--- config.mk ---
export PLATFORM = ihp-sg13g2
export DESIGN_NAME = frame_serializer
export DESIGN_NICKNAME = d
export VERILOG_FILES = /design/src/rtl/frame_serializer_pkg.sv /design/src/rtl/ser_parity.sv /design/src/rtl/frame_serializer.sv
export SDC_FILE = /design/constraint.sdc
export NUM_CORES = 1
export LEC_CHECK = 0
export ABC_AREA = 0
export BUFFER_PORTS_ARGS = -buffer_cell sg13g2_buf_2
export CAP_MARGIN = 20
export CORE_ASPECT_RATIO = 1.4
export CORE_MARGIN = 22
export CORE_UTILIZATION = 25
export DETAILED_ROUTE_END_ITERATION = 16
export REMOVE_ABC_BUFFERS = 1
export SLEW_MARGIN = 20
export SYNTH_ARGS = -nofsm -noshare
export SYNTH_HDL_FRONTEND = slang
export SYNTH_SLANG_ARGS = --single-unit
--- constraint.sdc ---
create_clock -name CLK -period 2 [get_ports CLK]
set_input_delay 0.1 -clock CLK [delete_from_list [all_inputs] [get_ports CLK]]
set_output_delay 0.1 -clock CLK [all_outputs]
set_load 0.01 [all_outputs]
--- src/rtl/frame_serializer_pkg.sv ---
// Shared types and helpers for the frame serializer: FSM state encoding and
// the payload-length clamp applied at load time.
package frame_serializer_pkg;

    typedef enum logic {
        IDLE  = 1'b0,
        SHIFT = 1'b1
    } state_t;

    // A zero or oversized length means "send the full word".
    function automatic int unsigned clamp_len(input int unsigned len, input int unsigned max_w);
        if (len == 0 || len > max_w) begin
            return max_w;
        end
        return len;
    endfunction

endpackage

--- src/rtl/ser_parity.sv ---
// Masked XOR reduction: parity of data bits [len-1:0]; bits at or above len
// are ignored.
module ser_parity #(
    parameter int MAX_WIDTH = 8,
    parameter int LEN_W     = $clog2(MAX_WIDTH) + 1
) (
    input  logic [MAX_WIDTH-1:0] data,
    input  logic [LEN_W-1:0]     len,
    output logic                 parity
);

    always_comb begin
        parity = 1'b0;
        for (int i = 0; i < MAX_WIDTH; i++) begin
            if (i < 32'(len)) begin
                parity = parity ^ data[i];
            end
        end
    end

endmodule

--- src/rtl/frame_serializer.sv ---
// Parallel-to-serial frame shifter with selectable bit order, parity output,
// abort and zero-gap back-to-back loading.
//
// Handshake: a load happens on any rising edge where Ready=1, Data_valid=1
// and Abort=0; Data_valid while Ready=0 is ignored and needs no hold. Ser_EN
// advances one bit per strobe in SHIFT only; Abort wins over everything else.
module frame_serializer
    import frame_serializer_pkg::*;
#(
    parameter int MAX_WIDTH = 8,
    parameter int LEN_W     = $clog2(MAX_WIDTH) + 1
) (
    input  logic                 CLK,
    input  logic                 Reset,
    input  logic [MAX_WIDTH-1:0] Data,
    input  logic [LEN_W-1:0]     Data_len,
    input  logic                 MSB_first,
    input  logic                 Par_type,
    input  logic                 Data_valid,
    input  logic                 Ser_EN,
    input  logic                 Abort,
    output logic                 Ready,
    output logic                 Busy,
    output logic                 Ser_data,
    output logic                 Ser_done,
    output logic                 Par_bit,
    output state_t               fsm_state
);

    state_t               state, state_n;
    logic [MAX_WIDTH-1:0] shift_reg, shift_n;
    logic [LEN_W-1:0]     len_r, len_n;
    logic [LEN_W-1:0]     cnt, cnt_n;
    logic                 msb_r, msb_n;
    logic                 ser_r, ser_n;
    logic                 done_r, done_n;
    logic                 par_r, par_n;

    logic [LEN_W-1:0]     load_len;
    logic [MAX_WIDTH-1:0] load_mask;
    logic [MAX_WIDTH-1:0] load_data;
    logic                 load_par;
    logic                 first_bit;
    logic                 next_bit;

    function automatic logic pick_bit(input logic [MAX_WIDTH-1:0] v, input logic [LEN_W-1:0] idx);
        logic b;
        b = 1'b0;
        for (int i = 0; i < MAX_WIDTH; i++) begin
            if (i == 32'(idx)) begin
                b = v[i];
            end
        end
        return b;
    endfunction

    always_comb begin
        load_len = LEN_W'(clamp_len(32'(Data_len), MAX_WIDTH));
        for (int i = 0; i < MAX_WIDTH; i++) begin
            load_mask[i] = (i < 32'(load_len));
        end
        load_data = Data & load_mask;
    end

    ser_parity #(
        .MAX_WIDTH (MAX_WIDTH),
        .LEN_W     (LEN_W)
    ) u_parity (
        .data   (Data),
        .len    (load_len),
        .parity (load_par)
    );

    // cnt counts bits already presented; the next index follows from it
    // directly, so the captured word itself never changes during a frame.
    always_comb begin
        first_bit = pick_bit(load_data, MSB_first ? (load_len - LEN_W'(1)) : '0);
        next_bit  = pick_bit(shift_reg, msb_r ? (len_r - cnt - LEN_W'(1)) : cnt);
    end

    always_comb begin
        state_n = state;
        shift_n = shift_reg;
        len_n   = len_r;
        msb_n   = msb_r;
        cnt_n   = cnt;
        ser_n   = ser_r;
        done_n  = 1'b0;
        par_n   = par_r;
        if (Abort) begin
            state_n = IDLE;
            ser_n   = 1'b0;
            cnt_n   = '0;
        end else begin
            case (state)
                IDLE: begin
                    if (Data_valid) begin
                        state_n = SHIFT;
                        shift_n = load_data;
                        len_n   = load_len;
                        msb_n   = MSB_first;
                        cnt_n   = LEN_W'(1);
                        ser_n   = first_bit;
                        par_n   = load_par ^ Par_type;
                    end
                end
                SHIFT: begin
                    if (Ser_EN) begin
                        if (cnt < len_r) begin
                            ser_n = next_bit;
                            cnt_n = cnt + LEN_W'(1);
                        end else begin
                            state_n = IDLE;
                            ser_n   = 1'b0;
                            cnt_n   = '0;
                            done_n  = 1'b1;
                        end
                    end
                end
                default: begin
                    state_n = IDLE;
                end
            endcase
        end
    end

    always_ff @(posedge CLK or negedge Reset) begin
        if (!Reset) begin
            state     <= IDLE;
            shift_reg <= '0;
            len_r     <= '0;
            msb_r     <= 1'b0;
            cnt       <= '0;
            ser_r     <= 1'b0;
            done_r    <= 1'b0;
            par_r     <= 1'b0;
        end else begin
            state     <= state_n;
            shift_reg <= shift_n;
            len_r     <= len_n;
            msb_r     <= msb_n;
            cnt       <= cnt_n;
            ser_r     <= ser_n;
            done_r    <= done_n;
            par_r     <= par_n;
        end
    end

    assign Ready     = (state == IDLE);
    assign Busy      = (state == SHIFT);
    assign Ser_data  = ser_r;
    assign Ser_done  = done_r;
    assign Par_bit   = par_r;
    assign fsm_state = state;

endmodule

-- Word level (Yosys, flattened, before mapping)
Cells that the tools add are included.
- muxes and demuxes: 48
- reduce and logical (&&, ||, !) cells: 6
- magnitude comparators: 10
- bitwise operators: 11
- eq/ne operators: 16
- $add $sub $neg: 4
- operators by type and width (cell ; number):
    1-bit two-way mux ; 37
    3-bit by 4-bit equality test with 1-bit output (first input constant) ; 8
    4-bit two-way mux ; 8
    2-bit by 4-bit equality test with 1-bit output (first input constant) ; 4
    3-bit by 4-bit < comparator with 1-bit output (first input constant) ; 4
    4-bit logical NOT ; 3
    8-bit bitwise AND ; 1
    1-bit by 4-bit equality test with 1-bit output (first input constant) ; 2
    1-bit by 4-bit < comparator with 1-bit output (first input constant) ; 2
    2-bit by 4-bit < comparator with 1-bit output (first input constant) ; 2
    4-bit one-hot mux with 2 select lines ; 1
    4-bit by 1-bit subtractor with 4-bit output (second input constant) ; 2
    1-bit bitwise XOR ; 8
    3-bit inequality test (second input constant) ; 2
    4-bit by 1-bit adder with 4-bit output (second input constant) ; 1
    4-bit > comparator (second input constant) ; 1
    4-bit < comparator ; 1
    1-bit one-hot mux with 2 select lines ; 2
    4-bit subtractor ; 1
    3-bit AND reduction ; 1
    1-bit inverter ; 2
    2-bit AND reduction ; 1
    1-bit logical OR ; 1
- flip-flop bits (word level): 21
- input bits: 19
- output and inout bits: 6
- logic and storage cells: 103

-- Logic depth before layout (Yosys ltp)
Gate-level depths: netlist of run 1.
- depth after elaboration: 21
- depth in mapped cells: 9

-- Modules after synthesis
From an unflattened synthesis of run 1, not the netlist that was laid out.
- cells, all modules: 197
- area total of the unflattened synthesis: 2799.4 um^2
- by module, submodules not included (module ; seq. area each (um^2) ; area each (um^2) ; times used ; cells an instance):
    frame_serializer ; 1028.8 ; 2420.2 ; 1 ; 164
    ser_parity ; 0.0 ; 379.1 ; 1 ; 33

-- Least setup slack after synthesis of run 1
No wires, ideal clock.
- path kind: register to register
- start point: register len_r[0]
- end point: register ser_r (netlist: Ser_data)
- required time: 1.878 ns
- library setup time: 0.122 ns
- setup slack: 0.726 ns
- cell stages (with the launch flop): 8
- path buffers: 0
- arrival time: 1.152 ns
- period minus slack after synthesis: 1.274 ns
- cell sequence: dfrbpq_1 -> nor2b_2 -> mux2_1 -> xnor2_1 -> mux4_1 -> mux2_1 -> a21oi_2 -> o21ai_1
- cells in the longest elaborated chain, start to end: 16
- RTL lines (what ; RTL line ; text):
    from (decl) ; frame_serializer.sv:32 ; logic [LEN_W-1:0] len_r, len_n;
    from (signal assigned) ; frame_serializer.sv:140 ; len_r <= len_n;
    4-bit subtractor ; frame_serializer.sv:78 ; next_bit = pick_bit(shift_reg, msb_r ? (len_r - cnt - LEN_W'(1)) : cnt);
    4-bit by 1-bit subtractor with 4-bit output ; frame_serializer.sv:78 ;
    4-bit two-way mux ; frame_serializer.sv:78 ;
    4-bit logical NOT ; frame_serializer.sv:50 ; if (i == 32'(idx)) begin
    1-bit two-way mux (8 in a row) ; frame_serializer.sv:50 ;
    1-bit two-way mux (*) ; frame_serializer.sv:109 ; if (cnt < len_r) begin
    1-bit two-way mux (*) ; frame_serializer.sv:108 ; if (Ser_EN) begin
    1-bit one-hot mux with 2 select lines (*) ; frame_serializer.sv:95 ; case (state)
    1-bit two-way mux (*) ; frame_serializer.sv:90 ; if (Abort) begin
    to (signal assigned) ; frame_serializer.sv:143 ; ser_r <= ser_n;
    to (decl) ; frame_serializer.sv:35 ; logic ser_r, ser_n;
Mark *: on every way between the ends. The rest lies on a longest branch, timed or not. The select of a mux whose other input is x is not followed.
A chain may end at the register's enable or synchronous reset.

-- Worst setup path in the final report of run 1
- start point: register cnt[0]
- end point: register ser_r (netlist: Ser_data)
- cells in the longest elaborated chain, start to end: 16
- RTL lines (what ; RTL line ; text):
    from (decl) ; frame_serializer.sv:33 ; logic [LEN_W-1:0] cnt, cnt_n;
    from (signal assigned) ; frame_serializer.sv:142 ; cnt <= cnt_n;
    4-bit subtractor ; frame_serializer.sv:78 ;
    4-bit by 1-bit subtractor with 4-bit output ; frame_serializer.sv:78 ;
    4-bit two-way mux ; frame_serializer.sv:78 ;
    4-bit logical NOT ; frame_serializer.sv:50 ;
    1-bit two-way mux (8 in a row) ; frame_serializer.sv:50 ;
    1-bit two-way mux (*) ; frame_serializer.sv:109 ;
    1-bit two-way mux (*) ; frame_serializer.sv:108 ;
    1-bit one-hot mux with 2 select lines (*) ; frame_serializer.sv:95 ;
    1-bit two-way mux (*) ; frame_serializer.sv:90 ;
Marks and branches as above.

==> results of run 1 <==
area by class of cell:
cell class              count  area, sq um
clock inverters             3         16.3
multi-input cells         136         1420
flip-flops and latches     21         1030
repair buffers             32          276
inverters                  11         59.9
clock buffers               5         72.6
fillers                   709         7090
cells in the mapped netlist, types with 4 or more instances:
library cell,n,area share
mux2_1,7,0.050
o21ai_1,26,0.092
dfrbpq_1,21,0.40
a221oi_1,4,0.023
nor3_1,6,0.021
nor2_1,17,0.048
xnor2_1,12,0.068
a21oi_1,7,0.025
nand3_1,8,0.028
nand2b_1,4,0.014
nor2b_1,6,0.021
inv_1,11,0.023
nand2_1,20,0.057
buf_1,6,0.017
or2_1,4,0.014
cell families after synthesis:
logic type      after synthesis  share of synthesized area
simple gates                 75                      0.250
flops                        21                      0.402
xor+xnor                     14                     0.0794
compound gates               38                      0.145
mux                           9                     0.0794
buf+inv                      18                     0.0440
metal layers:
metal | GRT usage | vias up | wire [um]
Metal1 | - | 679 | -
Metal2 | 0.0892 | 547 | 2720
Metal3 | 0.0452 | 37 | 1790
Metal4 | 0.00134 | 0 | 273
Metal5 | 0 | - | 0
worst max-delay path: stages, from the launching register on:
cell	delay, ns
dfrbpq_1	0.24
nand2b_1	0.16
a21oi_1	0.16
mux2_1	0.19
a221oi_1	0.18
mux2_1	0.21
a21oi_2	0.06
o21ai_1	0.05
stage by stage:
step           cells  setup WS (ns)  hold slack [ns]  utilization
2_1_floorplan    168          0.726            0.153            -
3_3_place_gp     200          0.674            0.273        0.279
3_5_place_dp     200          0.649            0.273        0.279
4_1_cts          208          0.637           0.0738        0.288
5_1_grt          208          0.467           0.0780        0.288
6_report         208          0.638           0.0849        0.288
report_power, final:
part / switching (mW) / internal [mW] / total [mW]
Clock: 0.0952 / 0.0966 / 0.192
Combinational: 0.121 / 0.126 / 0.247
Sequential: 0.0317 / 0.645 / 0.677
Total: 0.248 / 0.868 / 1.12
how the worst max path moves through the flow:
| stage | from | endpoint | slack, ns | cells past startpoint |
|---|---|---|---|---|
| after floorplan | len_r[0] | Ser_data | 0.73 | 7 |
| after global placement | cnt[1] | cnt[2] | 0.67 | 7 |
| after detailed placement | len_r[0] | Ser_data | 0.65 | 7 |
| after CTS | cnt[1] | cnt[1] | 0.64 | 7 |
| after global routing | cnt[1] | cnt[1] | 0.47 | 7 |
| final | cnt[0] | Ser_data | 0.64 | 7 |
==> flow_metrics.py, run 1 <==
metrics = {
    "synthesis": {
        "ys_types": 25,
        "yosys_warnings": 1,
        "ys.flop_type": "dfrbpq_1",
        "syn_inst": 175,
        "synth-seq-cells": 21,
        "syn_area_sq_um": 2560,
        "syn_avg_cell_area_sq_um": 14.6,
        "yosysSeqAreaShare": 0.402,
    },
    "timing": {
        "setup_viol": 0,
        "rsz0062_at_grt": "false",
        "drv_fanout": 0,
        "drv_slew": 0,
        "fin_setup_tns_ns": 0,
        "fin_crit_sh": 0.681,
        "fmaxAchievable_mhz": 734,
        "hold_violations": 0,
        "maxSlewHeadroom": 0.910,
        "worstMarginPinSlew_ns": 0.227,
        "skew_ns": 0.00365,
        "fin_crit_ns": 1.36,
    },
    "setup_path": {
        "setup.worst_path.start_class": "flip-flop",
        "cp_data_required_time_ns": 2.08,
        "path_max_fanout": 7,
        "critPathArrivalTime_ns": 1.44,
        "rr_startpoint": "cnt[0]",
        "r2r_setup_slack_ns": 0.64,
        "timing.rr.end": "Ser_data",
        "cp-end-kind": "flip-flop",
        "rr_worst_depth": 7,
        "crit_type": "flip-flop to flip-flop",
    },
    "placed_design": {
        "finalWeightedCongestion": 0.494,
        "portBuffers": 24,
        "place_hpwl_um": 4030,
        "placed_area_sq_um": 2780,
    },
    "grt": {
        "grt_first_pass_wirelength_um": 7390,
        "grt_pass1_vias": 1201,
        "antenna_found_initial": 0,
        "grt.overflow.total": 0,
        "track_usage": 0.0326,
        "grt_max_degree": 9,
    },
    "power_and_ir_drop": {
        "ir_worst_vdd_v": 0.0104,
        "power_density_nw_per_um2": 389,
        "total_power_mw": 1.12,
        "leakagePower_nw": 447,
    },
    "drt": {
        "via_per_inst": 6.07,
        "routed_wl_um": 4780,
        "drt-pass1-iter-count": 4,
        "ant_nets": 0,
        "wl_per_cell_um": 23.0,
        "vias": 1263,
        "drc": 0,
        "first_iter_violations": 70,
    },
    "cells_and_area": {
        "finalInstanceArea_sq_um": 2870,
        "drive_gt1_frac": 0.149,
        "final_common_cell": "o21ai_1",
        "final_cell_mix": "o21ai_1, buf_2, dfrbpq_1",
        "largest_reg_flops": 8,
        "antennaDiodeCount": 0,
        "area_growth_pct": 12.2,
        "finalNetCount": 226,
    },
    "clock_network": {
        "clock_latency_ns": 0.19,
        "cts_resized": 0,
        "clockRootBuffer": "buf_4",
        "cts_num_sinks": 21,
        "cts_setup_buffers": 0,
        "cts_buffer_depth": 2,
        "cts_tree": "built",
        "htreeDepth": 2,
        "hold_buffers": 0,
        "cts_inserted_buffers": 5,
        "path_clk_slew_ns": 0.04,
    },
    "hold_path": {
        "hold_depth": 2,
        "min_path_type": "input port to flip-flop",
        "hold_path_startpoint": "Abort",
        "whs_endpoint": "cnt[0]",
    },
    "flow_run": {
        "maxCapViolCount": 0,
    },
    "floorplan": {
        "core_sq_um": 9960,
        "die_y_um": 164,
        "die-area_sq_um": 21200,
        "taps": 0,
        "die_w_um": 129,
        "core.rowCount": 31,
        "initial_core_util": 0.257,
        "io_pins": 25,
    },
    "run_status": {
        "status": "finished, final reports clean",
    },
}
Note: power is estimated with default switching activity, not from simulation.
==> run 2: changes to the inputs <==
clock period = 1.2 ns   (was 2 ns; I/O delays follow)
==> flow_metrics.py, run 2 (same netlist as run 1, synthesis figures left out) <==
metrics = {
    "drt": {
        "via_per_inst": 5.91,
        "routed-wl-metal4_um": 268,
        "drc": 0,
        "vias": 1377,
        "drt-pass1-iter-count": 4,
        "routed_wl_um": 5280,
        "wl_metal2_um": 3070,
        "wl_per_cell_um": 22.6,
        "first_iter_violations": 65,
        "wl_metal3_um": 1940,
        "ant_nets": 0,
    },
    "placed_design": {
        "finalWeightedCongestion": 0.498,
        "place_inst": 222,
        "post-place-ws_ns": -0.121,
        "portBuffers": 24,
        "place_hpwl_um": 4330,
    },
    "hold_path": {
        "min_path_type": "input port to flip-flop",
    },
    "flow_run": {
        "maxCapViolCount": 0,
    },
    "cells_and_area": {
        "finish.utilization": 0.313,
        "final_common_cell": "buf_2",
        "area_growth_pct": 21.9,
        "final_cells": 233,
        "drive_gt1_frac": 0.206,
        "largest_reg_flops": 8,
        "n_fill_cell": 681,
        "finalNetCount": 251,
        "antennaDiodeCount": 0,
        "final_cell_mix": "buf_2, buf_1, o21ai_1",
    },
    "run_status": {
        "violations": "setup timing",
        "status": "finished, violations left",
    },
    "clock_network": {
        "cts_tree": "built",
        "hold_buffers": 0,
        "clock_latency_ns": 0.19,
        "clockRootBuffer": "buf_4",
        "cts_num_sinks": 21,
        "htreeDepth": 2,
        "path_clk_slew_ns": 0.04,
        "cts_buffer_depth": 2,
        "cts_inserted_buffers": 5,
    },
    "floorplan": {
        "initial_core_util": 0.257,
        "taps": 0,
        "core.rowCount": 31,
        "die_w_um": 129,
        "die_y_um": 164,
        "die-area_sq_um": 21200,
        "io_pins": 25,
        "core_sq_um": 9960,
    },
    "setup_path": {
        "slowest_stage": "mux4_1",
        "critPathArrivalTime_ns": 1.33,
        "crit_chain": "nor2b_2 > mux2_1 > xnor2_1 > buf_2 > mux4_1 > mux2_1 > a21oi_2 > o21ai_1",
        "setup.worst_path.start_class": "flip-flop",
        "crit_type": "flip-flop to flip-flop",
        "path_max_fanout": 2,
        "worst-path-buf-inv": 1,
        "cp_data_required_time_ns": 1.27,
        "path_common_cell": "mux2_1",
        "critPathTopFamily": "multiplexers",
        "cp-end-kind": "flip-flop",
        "critPathMaxStageDelay_ns": 0.23,
    },
    "power_and_ir_drop": {
        "p_int_mw": 1.49,
        "leakagePower_nw": 437,
        "ir_worst_vdd_v": 0.00862,
        "comb_power_share": 0.252,
        "switchingPower_uw": 443,
        "total_power_mw": 1.94,
        "p_sw_frac": 0.229,
        "seq_power_share": 0.585,
        "power_density_nw_per_um2": 620,
        "pwr-share-clk": 0.163,
    },
    "timing": {
        "setup_viol": 6,
        "finalHoldWorstSlack_ns": 0.0455,
        "fin_crit_ns": 1.26,
        "fmaxAchievable_mhz": 794,
        "worstMarginPinSlew_ns": 0.208,
        "final.setup.worst_slack_ns": -0.0600,
        "hold_violations": 0,
        "rsz0062_at_grt": "true",
        "skew_ns": 0.00156,
        "drv_slew": 0,
        "maxSlewHeadroom": 0.917,
        "fin_crit_sh": 1.05,
        "drv_fanout": 0,
    },
    "grt": {
        "grt_max_degree": 9,
        "track_usage": 0.0360,
        "grt_first_pass_wirelength_um": 8160,
        "antenna_found_initial": 0,
        "grt.overflow.total": 0,
        "grt_pass1_vias": 1337,
    },
}
[run 2: changes by cell type in the layout (fill, tap and decap cells not counted), moves of 2 or more]
cell     delta
a21oi_1     -3
a21oi_2     +3
buf_1      +19
buf_2       +5
nor2_1      -3
nor2_2      +3
nor3_1      -2
nor3_2      +2
[run 2: worst paths after layout]
check / end / slack [ns] / start / depth (start not counted)
worst max-delay path: Ser_data / -0.06 / len_r[0] / 8
worst min register to register: Par_bit / 0.29 / Par_bit / 2
min in group asynchronous: msb_r / 0.11 / Reset / 1
worst min-delay path: cnt[0] / 0.05 / Abort / 2
max in group asynchronous: shift_reg[7] / 0.81 / Reset / 2
worst max register to register: Ser_data / -0.06 / len_r[0] / 8
[run 2: cell type report]
| class | count | area (sq um) | share of cell area |
|---|---|---|---|
| sequential | 21 | 1030 | 0.330 |
| clock buffer | 5 | 72.6 | 0.0233 |
| inverter | 11 | 61.7 | 0.0198 |
| timing repair buffer | 57 | 474 | 0.152 |
| clock inverter | 3 | 16.3 | 0.00524 |
| multi-input combinational | 136 | 1460 | 0.469 |
[run 2: through the flow]
stage | setup TNS (ns) | area [sq um]
2_1_floorplan | -0.0741 | 2510
3_3_place_gp | -0.178 | 2950
3_5_place_dp | -0.313 | 2950
4_1_cts | -0.0967 | 3070
5_1_grt | -0.741 | 3120
6_report | -0.134 | 3120
[run 2: power by group through the flow]
stage	clock network [mW]	logic [mW]	registers [mW]
after detailed placement	0	0.458	1.14
after global routing	0.353	0.539	1.14
after global placement	0	0.449	1.14
final	0.315	0.488	1.13
after floorplan	0	0.291	1.13
after CTS	0.320	0.470	1.13
[run 2: worst reg2reg max path, delay by kind of cell, from the launching register on]
kind | cells | stage delay (ns)
AOI/OAI and AO/OA | 2 | 0.12
DFF | 1 | 0.19
and+or+nand+nor | 1 | 0.12
muxes | 3 | 0.53
xor gates and xnor gates | 1 | 0.07
buffers and inverters | 1 | 0.12
[run 2: timing repair]
action                     in CTS  in global routing
setup buffers                   2                  2
pin swaps                       3                 10
setup endpoints to repair       6                  7
gates resized for setup         2                 11
[run 2: layer usage]
metal   vias up  global-route usage  part of all wire
Metal5        -                   0                 0
Metal4        0                   0             0.051
Metal2      601               0.103              0.58
Metal1      732                   -                 -
Metal3       44              0.0473              0.37
==> run 3: changes to the inputs <==
clock period = 1.4 ns   (was 1.2 ns; I/O delays follow)
==> flow_metrics.py, run 3 (same netlist as run 1, synthesis figures left out) <==
metrics = {
    "run_status": {
        "status": "finished, final reports clean",
    },
    "placed_design": {
        "portBuffers": 24,
        "placed_area_sq_um": 2830,
        "place_hpwl_um": 4080,
        "place_inst": 206,
        "finalWeightedCongestion": 0.492,
    },
    "grt": {
        "grt_first_pass_wirelength_um": 7640,
        "grt.overflow.total": 0,
        "grt_max_degree": 9,
        "grt_pass1_vias": 1236,
        "track_usage": 0.0335,
        "antenna_found_initial": 0,
    },
    "clock_network": {
        "hold_buffers": 0,
        "clockRootBuffer": "buf_4",
        "cts_tree": "built",
        "path_clk_slew_ns": 0.05,
        "cts_num_sinks": 21,
        "clock_latency_ns": 0.19,
        "cts_buffer_depth": 2,
        "cts_inserted_buffers": 5,
        "htreeDepth": 2,
    },
    "setup_path": {
        "rr_startpoint": "cnt[0]",
        "crit_cells": 7,
        "crit_chain": "nand2b_1 > a21oi_2 > mux2_1 > a221oi_1 > mux2_1 > a21oi_2 > o21ai_1",
        "rr_worst_depth": 7,
        "slowest_stage": "mux2_1",
        "critPathMaxStageDelay_ns": 0.22,
        "timing.rr.end": "Ser_data",
        "worst-path-buf-inv": 0,
        "path_max_fanout": 4,
        "setup.worst_path.start_class": "flip-flop",
        "critPathTopFamily": "compound AO/OA/AOI/OAI gates",
        "cp-end-kind": "flip-flop",
        "r2r_setup_slack_ns": 0.05,
        "critPathArrivalTime_ns": 1.42,
        "cp_data_required_time_ns": 1.48,
        "crit_type": "flip-flop to flip-flop",
    },
    "drt": {
        "first_iter_violations": 72,
        "drt-pass1-iter-count": 4,
        "wl_metal3_um": 1790,
        "wl_per_cell_um": 23.3,
        "ant_nets": 0,
        "routed_wl_um": 5010,
        "vias": 1323,
        "via_per_inst": 6.15,
        "drc": 0,
        "routed-wl-metal4_um": 268,
        "wl_metal2_um": 2960,
    },
    "timing": {
        "fin_setup_tns_ns": 0,
        "fin_crit_ns": 1.35,
        "rsz0062_at_grt": "false",
        "setup_viol": 0,
        "fin_crit_sh": 0.961,
        "drv_slew": 0,
        "fmaxAchievable_mhz": 743,
        "finalHoldWorstSlack_ns": 0.0522,
        "hold_violations": 0,
        "drv_fanout": 0,
        "worstMarginPinSlew_ns": 0.234,
        "skew_ns": 0.00514,
        "maxSlewHeadroom": 0.907,
    },
    "hold_path": {
        "min_path_type": "input port to flip-flop",
        "hold_path_startpoint": "Abort",
        "hold_depth": 2,
        "whs_endpoint": "cnt[0]",
    },
    "floorplan": {
        "initial_core_util": 0.257,
        "io_pins": 25,
        "die_y_um": 164,
        "core_sq_um": 9960,
        "taps": 0,
        "die_w_um": 129,
        "die-area_sq_um": 21200,
        "core.rowCount": 31,
    },
    "flow_run": {
        "maxCapViolCount": 0,
    },
    "cells_and_area": {
        "final_cell_mix": "o21ai_1, buf_2, dfrbpq_1",
        "area_growth_pct": 15.0,
        "drive_gt1_frac": 0.167,
        "finalNetCount": 233,
        "antennaDiodeCount": 0,
        "finalInstanceArea_sq_um": 2940,
        "largest_reg_flops": 8,
        "final_cells": 215,
    },
    "power_and_ir_drop": {
        "total_power_mw": 1.62,
        "ir_worst_vdd_v": 0.00389,
        "power_density_nw_per_um2": 551,
        "leakagePower_nw": 449,
    },
}
==> run 3: what timing repair did <==
item                                    4_1_cts  5_1_grt
gates resized for setup                       0        3
setup buffers                                 0        1
endpoints found under the setup margin        0        6
==> run 3: per-layer routing <==
metal	up-vias	share of wire	global-route usage
Metal5	-	0	0
Metal4	0	0.054	0.00290
Metal3	50	0.36	0.0452
Metal2	582	0.59	0.0916
Metal1	691	-	-
==> run 3: worst max-delay path by stage <==
stage | endpoint | from
2_1_floorplan | Ser_data | len_r[0]
3_3_place_gp | Ser_data | cnt[0]
3_5_place_dp | cnt[2] | len_r[0]
4_1_cts | cnt[2] | len_r[0]
5_1_grt | Ser_data | cnt[0]
6_report | Ser_data | cnt[0]
==> run 3: area by class of cell <==
cell class              count  area [sq um]
fillers                   673          7010
clock inverters             3          16.3
flip-flops and latches     21          1030
repair buffers             39           330
clock buffers               5          72.6
multi-input cells         136          1430
inverters                  11          59.9
==> run 3: worst reg2reg max path: cells and delay by family, from the launching register on <==
kind	cells	stage delay (ns)
AND/OR/NAND/NOR	1	0.17
multiplexers	2	0.40
flip-flops	1	0.20
AO/OA/AOI/OAI	4	0.46
==> run 3: where the power goes <==
| part | internal, mW | switching (mW) | total (mW) |
|---|---|---|---|
| logic | 0.191 | 0.187 | 0.378 |
| clock network | 0.138 | 0.139 | 0.277 |
| registers | 0.921 | 0.0432 | 0.965 |
| total | 1.25 | 0.369 | 1.62 |
==> run 3: metrics by stage <==
stage                util  setup WS, ns
finish              0.295        0.0540
global route        0.295        0.0216
CTS                 0.293        0.0226
detailed placement  0.284        0.0401
global placement    0.284        0.0632
floorplan               -         0.126
